===== src/rtl/demultiplexer_package.sv =====
// rtl/demultiplexer_package.sv - shared slot state encoding and counter width
package demultiplexer_package;

  typedef enum logic {
    EMPTY = 1'b0,
    FULL  = 1'b1
  } slot_state_e;

  localparam int COUNT_WIDTH = 16;

endpackage


===== src/rtl/demultiplexer_channel_slot.sv =====
// rtl/demultiplexer_channel_slot.sv - one-word holding register with EMPTY/FULL control
// Optional saturating transfer counter under DEMULTIPLEXER1TO2_COUNT_EN.
module demultiplexer_channel_slot
  import demultiplexer_package::*;
#(
  parameter int DATA_WIDTH = 8
) (
  input  logic                  clock,
  input  logic                  reset,
  input  logic                  load,
  input  logic [DATA_WIDTH-1:0] load_data,
  input  logic                  out_ready,
  output logic                  out_valid,
  output logic [DATA_WIDTH-1:0] out_data,
  output logic                  empty
`ifdef DEMULTIPLEXER1TO2_COUNT_EN
  ,
  output logic [COUNT_WIDTH-1:0] count
`endif
);

  slot_state_e           state_q, state_d;
  logic [DATA_WIDTH-1:0] data_q, data_d;
  logic                  out_fire;

  assign out_valid = (state_q == FULL);
  assign empty     = (state_q == EMPTY);
  assign out_data  = data_q;
  assign out_fire  = out_valid & out_ready;

  // A load wins over a drain, so a coincident consume and load keeps the slot full.
  always_comb begin
    state_d = state_q;
    data_d  = data_q;
    if (load) begin
      state_d = FULL;
      data_d  = load_data;
    end else if (out_fire) begin
      state_d = EMPTY;
    end
  end

  always_ff @(posedge clock) begin
    if (reset) begin
      state_q <= EMPTY;
      data_q  <= '0;
    end else begin
      state_q <= state_d;
      data_q  <= data_d;
    end
  end

`ifdef DEMULTIPLEXER1TO2_COUNT_EN
  logic [COUNT_WIDTH-1:0] count_q, count_d;

  always_comb begin
    count_d = count_q;
    if (out_fire && (count_q != {COUNT_WIDTH{1'b1}})) begin
      count_d = count_q + COUNT_WIDTH'(1);
    end
  end

  always_ff @(posedge clock) begin
    if (reset) begin
      count_q <= '0;
    end else begin
      count_q <= count_d;
    end
  end

  assign count = count_q;
`endif

endmodule


===== src/rtl/demultiplexer1to2_stream.sv =====
// rtl/demultiplexer1to2_stream.sv - 1-to-2 valid/ready stream demultiplexer
// Per-channel transfer counters and the transfer_count port exist only under DEMULTIPLEXER1TO2_COUNT_EN.
module demultiplexer1to2_stream
  import demultiplexer_package::*;
#(
  parameter int DATA_WIDTH = 8
) (
  input  logic                    clock,
  input  logic                    reset,
  input  logic                    input_valid,
  output logic                    input_ready,
  input  logic [DATA_WIDTH-1:0]   input_signal,
  input  logic                    selection,
  output logic [1:0]              output_valid,
  input  logic [1:0]              output_ready,
  output logic [2*DATA_WIDTH-1:0] output_signal
`ifdef DEMULTIPLEXER1TO2_COUNT_EN
  ,
  output logic [2*COUNT_WIDTH-1:0] transfer_count
`endif
);

  logic [1:0] slot_empty;
  logic [1:0] load;
  logic       accept;

  // Ready only looks at the selected slot, so a stalled slot never blocks the other.
  always_comb begin
    input_ready = 1'b0;
    if (!reset) begin
      input_ready = slot_empty[selection] | output_ready[selection];
    end
  end

  assign accept  = input_valid & input_ready;
  assign load[0] = accept & ~selection;
  assign load[1] = accept & selection;

  for (genvar i = 0; i < 2; i++) begin : g_slot
    demultiplexer_channel_slot #(
      .DATA_WIDTH(DATA_WIDTH)
    ) u_slot (
      .clock    (clock),
      .reset    (reset),
      .load     (load[i]),
      .load_data(input_signal),
      .out_ready(output_ready[i]),
      .out_valid(output_valid[i]),
      .out_data (output_signal[i*DATA_WIDTH +: DATA_WIDTH]),
      .empty    (slot_empty[i])
`ifdef DEMULTIPLEXER1TO2_COUNT_EN
      ,
      .count    (transfer_count[i*COUNT_WIDTH +: COUNT_WIDTH])
`endif
    );
  end

endmodule

===== config.mk =====
export PLATFORM = ihp-sg13g2
export DESIGN_NAME = demultiplexer1to2_stream
export DESIGN_NICKNAME = d
export VERILOG_FILES = /design/src/rtl/demultiplexer_package.sv /design/src/rtl/demultiplexer_channel_slot.sv /design/src/rtl/demultiplexer1to2_stream.sv
export SDC_FILE = /design/constraint.sdc
export NUM_CORES = 1
export LEC_CHECK = 0
export CAP_MARGIN = 15
export CORE_MARGIN = 20
export CORE_UTILIZATION = 35
export DETAILED_ROUTE_END_ITERATION = 8
export DONT_BUFFER_PORTS = 1
export GPL_TIMING_DRIVEN = 0
export PLACE_DENSITY = 0.6
export SYNTH_ARGS = -nofsm -noshare
export SYNTH_HDL_FRONTEND = slang
export SYNTH_HIERARCHICAL = 1
export SYNTH_SLANG_ARGS = --single-unit

===== constraint.sdc =====
create_clock -name clock -period 1.6 [get_ports clock]
set_input_delay 0.32 -clock clock [delete_from_list [all_inputs] [get_ports clock]]
set_output_delay 0.32 -clock clock [all_outputs]
set_load 0.01 [all_outputs]

==> flow_summary_export.csv, run 1 <==
group,metric,value,unit
layout,multi_input_area,547.9,sq um
placed_design,portBuffers,0,
synth,synth.top_cells.by_area,"dfrbpq_1 58%, nand2b_1 11%, a21oi_1 9.6%",
detailed_routing,wl_metal2,1428,um
clocking,clk_latency,0.19,ns
layout,drive_above_1_share,0.1351,
synth,ys_types,12,
synth,synth_top_area_cell,"dfrbpq_1",
timing,hold_viol,0,
floorplanning,num_rows,16,
critical_path,end_kind,"register",
power,cellPowerDensity,489.6,nW/um^2
critical_path,reg2reg_to,"g_slot[0].u_slot/out_data[3]",
critical_path,cp-start-kind,"register",
clocking,cts_max_level,2,
timing,rsz0062_at_grt,"false",
clocking,hold_buffers,0,
clocking,clkTransAtPathRegs,0.06,ns
timing,period_needed,1.295,ns
timing,fin_setup_tns,0,ns
synth,netlist_area,1508,sq um
timing,final.period_utilization,0.8091,
floorplanning,dieWidth,105.6,um
synth,synth-seq-cells,18,
floorplanning,top_level_ports,33,
floorplanning,dieArea,11160,sq um
placed_design,place_congestion,0.5013,
detailed_routing,wl,2976,um
floorplanning,core,3948,sq um
layout,register_area,881.8,sq um
detailed_routing,wl_metal4,22,um
layout,area.growth.synth_to_final,13.84,%
grt,grt_max_degree,22,
placed_design,dp.final_hpwl,2297,um
critical_path,r2r_slack,0.31,ns
synth,synth_cells,86,
floorplanning,die_h,105.6,um
grt,grt_usage,0.04023,
clocking,clock-sinks,18,
run_status,status,"completed",
timing,relSlewSlack,0.8315,
layout,fin_util,0.4347,
timing,fmax,0.7725,GHz
hold_path,hold_path_class,"primary input to register",
power,power,840.4,uW
grt,antenna_found_initial,0,
detailed_routing,wl_metal3,1524,um
grt,grt_remaining_overflow,0,
run,cap_viol_max_count,0,
power,p_leak,0.1426,uW
floorplanning,start_util,0.3819,
critical_path,reg2reg_depth,7,
critical_path,cp_max_fo,8,
critical_path,endpoint,"g_slot[0].u_slot/out_data[3]",
critical_path,crit_arrival,1.37,ns
synth,ys_warn_count,5,
timing,setup_viol_count_final,0,
layout,antenna_cells,0,
detailed_routing,vias,590,
synth,postSynthAreaPerCell,17.53,sq um
detailed_routing,ant_nets,0,
grt,grt_pass1_wl,4478,um
clocking,ctsLongestPathBuffers,2,
critical_path,crit_type,"register to register",
floorplanning,nWellTaps,0,
detailed_routing,drt_pass1_iterations,3,
timing,drv_fanout,0,
layout,design_area,1716,sq um
timing,skew,0.003704,ns
power,vdd_drop_max,0.006429,V
layout,nets,125,
timing,worstMarginPinSlew,0.4224,ns
clocking,numCtsBuffers,5,
detailed_routing,drt_iter0_markers,9,
synth,synth_top_area_frac,0.5848,
clocking,cts_root_buffer,"buf_2",
timing,drv_slew,0,
clocking,cts_tree,"built",
detailed_routing,drc,0,
timing,whs,0.1748,ns
layout,fillers,250,
detailed_routing,vias_per_cell,5.315,
critical_path,setup.worst_path.start,"g_slot[0].u_slot/out_valid",
synth,synth-seq-area-share,0.5848,
detailed_routing,routedWlPerCell,26.81,um
placed_design,place_area,1638,sq um
grt,grt_pass1_vias,658,
critical_path,r2r_start,"g_slot[0].u_slot/out_valid",
critical_path,worstPathRequired,1.68,ns
[through the flow]
step                instances  setup slack [ns]
CTS                       111            0.2734
floorplan                 102            0.4317
global placement          102           0.09811
finish                    111            0.3055
detailed placement        104           -0.1145
global route              111            0.1430
[cell usage in the layout (no fill, tap or decap), drive strengths merged]
master  instances
dfrbpq         18
tiehi          18
a21oi          18
buf             9
mux2            1
nand2b         18
nor4            2
nor2            3
inv             8
nand2          16
[cell families after synthesis]
family / Yosys count / synth area share
other: 2 / 0.009627
flip-flops: 18 / 0.5848
multiplexers: 1 / 0.01203
buffers and inverters: 8 / 0.05656
AO/OA/AOI/OAI: 18 / 0.1155
AND/OR/NAND/NOR: 39 / 0.2214
[area by class of cell]
cell class              count  share of cell area
flip-flops and latches     18              0.5137
multi-input cells          58              0.3192
tie cells                  18             0.07611
repair buffers              2            0.008457
plain buffers               2             0.02748
inverters                   6             0.02220
clock inverters             2            0.006343
clock buffers               5             0.02643
[layer usage]
layer,vias to the layer above,GRT usage,share of wire
Metal1,323,-,-
Metal2,265,0.08519,0.48
Metal3,2,0.07636,0.51
Metal4,0,0,0.0074
Metal5,-,0,0
[how the worst min path moves through the flow]
stage | start | end | slack, ns | cells past startpoint
after floorplan | g_slot[0].u_slot/out_data[0] | g_slot[0].u_slot/out_data[0] | 0.30 | 2
after global placement | g_slot[0].u_slot/out_data[2] | g_slot[0].u_slot/out_data[2] | 0.33 | 2
after detailed placement | g_slot[0].u_slot/out_data[2] | g_slot[0].u_slot/out_data[2] | 0.33 | 2
after CTS | reset | g_slot[0].u_slot/out_data[3] | 0.18 | 1
after global routing | reset | g_slot[0].u_slot/out_valid | 0.16 | 1
final | reset | g_slot[0].u_slot/out_valid | 0.17 | 1
[worst max-delay path, stage by stage (launching register included)]
cell and delay (ns):
dfrbpq_1 0.22, inv_1 0.05, nor2_2 0.05, nor4_2 0.34, buf_8 0.17, buf_1 0.17
nand2b_1 0.12, a21oi_2 0.06
[flip-flops by register name (all words and copies together), names as in the netlist]
| register | cells |
|---|---|
| g_slot.u_slot/out_data | 16 |
| g_slot.u_slot/out_valid | 2 |
[cell usage after synthesis]
cell type and number:
buf_8 2, a21oi_2 2, nand2_1 16, inv_1 5
inv_4 1, mux2_1 1, a21oi_1 16, nor2_2 3
tiehi 2, dfrbpq_1 18, nor4_1 2, nand2b_1 18
[power by group]
part	switching, uW	total [uW]	internal, uW
registers	9.19	632	622
logic	19.7	38.5	18.8
clock network	104	170	66.0
total	133	840	707
[what timing repair did]
action	4_1_cts	5_1_grt
setup buffers	0	0
endpoints found under the setup margin	13	0
resized for setup	2	0
No activity file was read; power rests on OpenSTA's default activity.
==> run 2, diff against run 1 <==
==> constraint.sdc (replaced) <==
create_clock -name clock -period 1.3 [get_ports clock]
set_input_delay 0.26 -clock clock [delete_from_list [all_inputs] [get_ports clock]]
set_output_delay 0.26 -clock clock [all_outputs]
set_load 0.01 [all_outputs]
==> flow_summary_export.csv, run 2 (synthesis results as in run 1) <==
group,metric,value,unit
floorplanning,die_h,105.6,um
power,p_leak,0.1421,uW
placed_design,dp.final_hpwl,2297,um
detailed_routing,drt_pass1_iterations,3,
timing,drv_slew,0,
layout,area.growth.synth_to_final,14.80,%
grt,antenna_found_initial,0,
timing,final.period_utilization,0.8608,
detailed_routing,wl,3083,um
layout,finalNonFillerCells,113,
critical_path,end_kind,"register",
detailed_routing,drt_iter0_markers,14,
layout,drive_above_1_share,0.1327,
critical_path,cp_slowest_stage_delay,0.22,ns
layout,design_area,1731,sq um
detailed_routing,vias_per_cell,5.336,
run_status,status,"completed",
critical_path,worstPathRequired,1.38,ns
critical_path,reg2reg_depth,7,
critical_path,cp_num_buf_inv,3,
placed_design,portBuffers,0,
clocking,clock-sinks,18,
clocking,numCtsBuffers,5,
critical_path,r2r_slack,0.18,ns
placed_design,place_congestion,0.5013,
grt,grt_max_degree,22,
hold_path,hold_path_class,"primary input to register",
floorplanning,dieWidth,105.6,um
layout,final_cell_mix,"18 x nand2b_1, 18 x dfrbpq_1, 18 x tiehi, 16 x nand2_1, 16 x a21oi_1",
clocking,ctsLongestPathBuffers,2,
run,cap_viol_max_count,0,
critical_path,critical_path.cell_chain,"inv_1, nor2_2, nor4_2, buf_8, buf_1, nand2b_1, a21oi_2",
timing,relSlewSlack,0.9202,
hold_path,min_path_cells,1,
layout,antenna_cells,0,
grt,grt_usage,0.04157,
floorplanning,num_rows,16,
critical_path,crit_type,"register to register",
critical_path,cp_max_fo,8,
critical_path,crit_arrival,1.20,ns
timing,skew,0.003049,ns
clocking,cts_tree,"built",
placed_design,dp_cells,104,
power,vdd_drop_max,0.007911,V
critical_path,r2r_start,"g_slot[1].u_slot/out_valid",
timing,drv_fanout,0,
critical_path,cp_top_family,"simple AND/OR/NAND/NOR gates",
clocking,cts_root_buffer,"buf_2",
clocking,clkTransAtPathRegs,0.06,ns
detailed_routing,drc,0,
floorplanning,core,3948,sq um
timing,fin_setup_tns,0,ns
detailed_routing,vias,603,
floorplanning,start_util,0.3819,
clocking,cts_max_level,2,
hold_path,holdPathEnd,"g_slot[0].u_slot/out_data[5]",
timing,hold_viol,0,
floorplanning,nWellTaps,0,
critical_path,cp-start-kind,"register",
grt,grt_remaining_overflow,0,
timing,rsz0062_at_grt,"false",
critical_path,reg2reg_to,"g_slot[1].u_slot/out_data[3]",
timing,period_needed,1.119,ns
critical_path,cp_slowest_cell,"dfrbpq_1",
timing,setup_viol_count_final,0,
hold_path,worstHoldStart,"reset",
grt,grt_pass1_vias,659,
grt,grt_pass1_wl,4608,um
clocking,hold_buffers,0,
power,power,1038,uW
floorplanning,dieArea,11160,sq um
floorplanning,top_level_ports,33,
timing,fmax,0.8936,GHz
detailed_routing,routedWlPerCell,27.28,um
layout,fillers,248,
layout,nets,127,
power,cellPowerDensity,599.5,nW/um^2
detailed_routing,ant_nets,0,
placed_design,place_area,1638,sq um
critical_path,setup.worst_path.start,"g_slot[1].u_slot/out_valid",
layout,largest_register_ffs,16,
timing,worstMarginPinSlew,0.2000,ns
clocking,clk_latency,0.19,ns
[run 2: changes by cell type in the layout (fill, tap and decap cells not counted), sizes merged]
cell / before / now
buf: 9 / 11
[run 2: what timing repair did]
action / CTS / global route
endpoints found under the hold margin: 0 / 0
setup endpoints to repair: 18 / 0
gates resized for setup: 2 / 0
setup buffers: 2 / 0
[run 2: power breakdown]
| part | switching, uW | internal [uW] | total [uW] |
|---|---|---|---|
| sequential | 11.3 | 766 | 777 |
| clock | 131 | 81.3 | 212 |
| combinational | 25.2 | 23.2 | 48.4 |
[run 2: final cells by class]
| cell class | count | area [sq um] | share of cell area |
|---|---|---|---|
| buffer | 2 | 47.17 | 0.02725 |
| clock buffer | 5 | 45.36 | 0.02621 |
| clock inverter | 2 | 10.89 | 0.006289 |
| inverter | 6 | 38.10 | 0.02201 |
| multi-input combinational | 58 | 547.9 | 0.3166 |
| sequential | 18 | 881.8 | 0.5094 |
| tie | 18 | 130.6 | 0.07547 |
| timing repair buffer | 4 | 29.03 | 0.01677 |
[run 2: routing by layer]
metal,routed length (um),global-route usage,part of all wire
Metal2,1480,0.08787,0.48
Metal3,1580,0.07901,0.51
Metal4,22,0,0.0071
Metal5,0,0,0
[run 2: how the worst max path moves through the flow]
stage          slack, ns  cells after the start                      endpoint
2_1_floorplan       0.19                      5  g_slot[1].u_slot/out_data[3]
3_3_place_gp       -0.14                      5  g_slot[1].u_slot/out_data[3]
3_5_place_dp       -0.35                      6  g_slot[0].u_slot/out_data[3]
4_1_cts             0.17                      7  g_slot[0].u_slot/out_data[3]
5_1_grt             0.06                      7  g_slot[0].u_slot/out_data[3]
6_report            0.18                      7  g_slot[1].u_slot/out_data[3]
[run 2: through the flow]
step | setup WS, ns | utilization | hold WS [ns]
6_report | 0.1810 | 0.4384 | 0.1140
4_1_cts | 0.1656 | 0.4384 | 0.1183
5_1_grt | 0.05876 | 0.4384 | 0.09732
2_1_floorplan | 0.1917 | - | 0.3034
3_5_place_dp | -0.3545 | 0.4150 | 0.3244
3_3_place_gp | -0.1419 | 0.4113 | 0.3231
==> run 3, diff against run 2 <==
--- a/config.mk
+++ b/config.mk
@@ -11,6 +11,7 @@
 export DETAILED_ROUTE_END_ITERATION = 8
 export DONT_BUFFER_PORTS = 1
 export GPL_TIMING_DRIVEN = 0
+export HOLD_SLACK_MARGIN = 0.15
 export PLACE_DENSITY = 0.6
 export SYNTH_ARGS = -nofsm -noshare
 export SYNTH_HDL_FRONTEND = slang
==> flow_summary_export.csv, run 3 (synthesis results as in run 1) <==
group,metric,value,unit
run_status,status,"completed",
floorplanning,start_util,0.3819,
detailed_routing,vias_per_cell,5.333,
timing,drv_fanout,0,
timing,final.period_utilization,0.8660,
floorplanning,num_rows,16,
floorplanning,nWellTaps,0,
timing,relSlewSlack,0.9205,
timing,worstMarginPinSlew,0.1993,ns
detailed_routing,routedWlPerCell,27.61,um
layout,fin_util,0.4481,
run,cap_viol_max_count,0,
detailed_routing,drt_pass1_iterations,3,
clocking,clkTransAtPathRegs,0.06,ns
layout,final_cell_mix,"18 x nand2b_1, 18 x dfrbpq_1, 18 x tiehi, 16 x nand2_1, 16 x a21oi_1",
floorplanning,die_h,105.6,um
timing,whs,0.1709,ns
timing,rsz0062_at_grt,"false",
detailed_routing,drc,0,
detailed_routing,ant_nets,0,
critical_path,crit_type,"register to register",
floorplanning,dieArea,11160,sq um
detailed_routing,wl,3230,um
placed_design,place_area,1638,sq um
grt,grt_pass1_vias,668,
power,power,1048,uW
layout,antenna_cells,0,
clocking,clk_latency,0.19,ns
layout,largest_register_ffs,16,
timing,skew,0.003718,ns
floorplanning,dieWidth,105.6,um
detailed_routing,wl_metal2,1604,um
layout,drive_above_1_share,0.1282,
grt,antenna_found_initial,0,
placed_design,portBuffers,0,
grt,grt_pass1_wl,4651,um
detailed_routing,wl_metal3,1603,um
critical_path,cp-start-kind,"register",
critical_path,cp_max_fo,8,
placed_design,place_congestion,0.5013,
layout,design_area,1769,sq um
clocking,cts_root_buffer,"buf_2",
clocking,numCtsBuffers,5,
critical_path,crit_arrival,1.20,ns
power,vdd_drop_max,0.007896,V
critical_path,reg2reg_depth,7,
layout,nets,131,
layout,multi_input_area,547.9,sq um
placed_design,dp.final_hpwl,2297,um
detailed_routing,wl_metal4,22,um
clocking,cts_tree,"built",
power,p_leak,0.1405,uW
grt,grt_usage,0.04195,
clocking,clock-sinks,18,
detailed_routing,drt_iter0_markers,11,
hold_path,hold_path_class,"primary input to register",
critical_path,end_kind,"register",
clocking,ctsLongestPathBuffers,2,
layout,register_area,881.8,sq um
clocking,cts_max_level,2,
timing,setup_viol_count_final,0,
timing,fmax,0.8882,GHz
timing,period_needed,1.126,ns
grt,grt_max_degree,19,
hold_path,min_path_cells,2,
layout,area.growth.synth_to_final,17.33,%
timing,drv_slew,0,
layout,fillers,246,
detailed_routing,highest_layer,"Metal4",
power,cellPowerDensity,592.5,nW/um^2
grt,grt_remaining_overflow,0,
detailed_routing,vias,624,
floorplanning,core,3948,sq um
floorplanning,top_level_ports,33,
critical_path,worstPathRequired,1.37,ns
timing,hold_viol,0,
[run 3: changes by cell type in the layout (fill, tap and decap cells not counted)]
cell / delta
dlygate4sd3_1: +1
buf_1: +3
[run 3: final timing paths]
kind	from	end	slack (ns)
setup / recovery	g_slot[1].u_slot/out_valid	g_slot[1].u_slot/out_data[3]	0.17
hold / removal	input_signal[4]	g_slot[1].u_slot/out_data[4]	0.17
setup reg to reg	g_slot[1].u_slot/out_valid	g_slot[1].u_slot/out_data[3]	0.17
hold reg to reg	g_slot[1].u_slot/out_data[7]	g_slot[1].u_slot/out_data[7]	0.35
[run 3: critical path, stage by stage (launching register included)]
cell and delay, ns:
dfrbpq_1 0.22, inv_1 0.05, nor2_2 0.05, nor4_2 0.21, buf_8 0.13, buf_1 0.17, nand2b_1 0.12, a21oi_2 0.06
[run 3: layer usage]
layer   up-vias  track usage
Metal1      336            -
Metal2      286      0.09010
Metal3        2      0.07868
Metal4        0            0
Metal5        -            0
[run 3: where the power goes]
group | total, uW | internal [uW] | switching, uW
logic | 57.6 | 26.1 | 31.5
clock network | 213 | 81.3 | 132
registers | 777 | 766 | 11.4
total | 1050 | 873 | 175
[run 3: repair_timing]
action | in CTS | in global routing
gates resized for setup | 2 | 0
setup buffers | 2 | 0
hold buffers | 1 | 0
setup endpoints to repair | 18 | 0
hold endpoints to repair | 18 | 0
[run 3: cell type report]
cell class | instances | area share
buffer | 2 | 0.02667
clock buffer | 5 | 0.02564
clock inverter | 2 | 0.006154
inverter | 6 | 0.02154
multi-input combinational | 58 | 0.3097
sequential | 18 | 0.4985
tie | 18 | 0.07385
timing repair buffer | 8 | 0.03795
[run 3: through the flow]
step | cells | setup slack (ns) | TNS, ns
floorplan | 102 | 0.1917 | 0
global placement | 102 | -0.1419 | -2.092
detailed placement | 104 | -0.3545 | -5.056
CTS | 114 | 0.1479 | 0
global route | 117 | 0.03776 | 0
finish | 117 | 0.1742 | 0
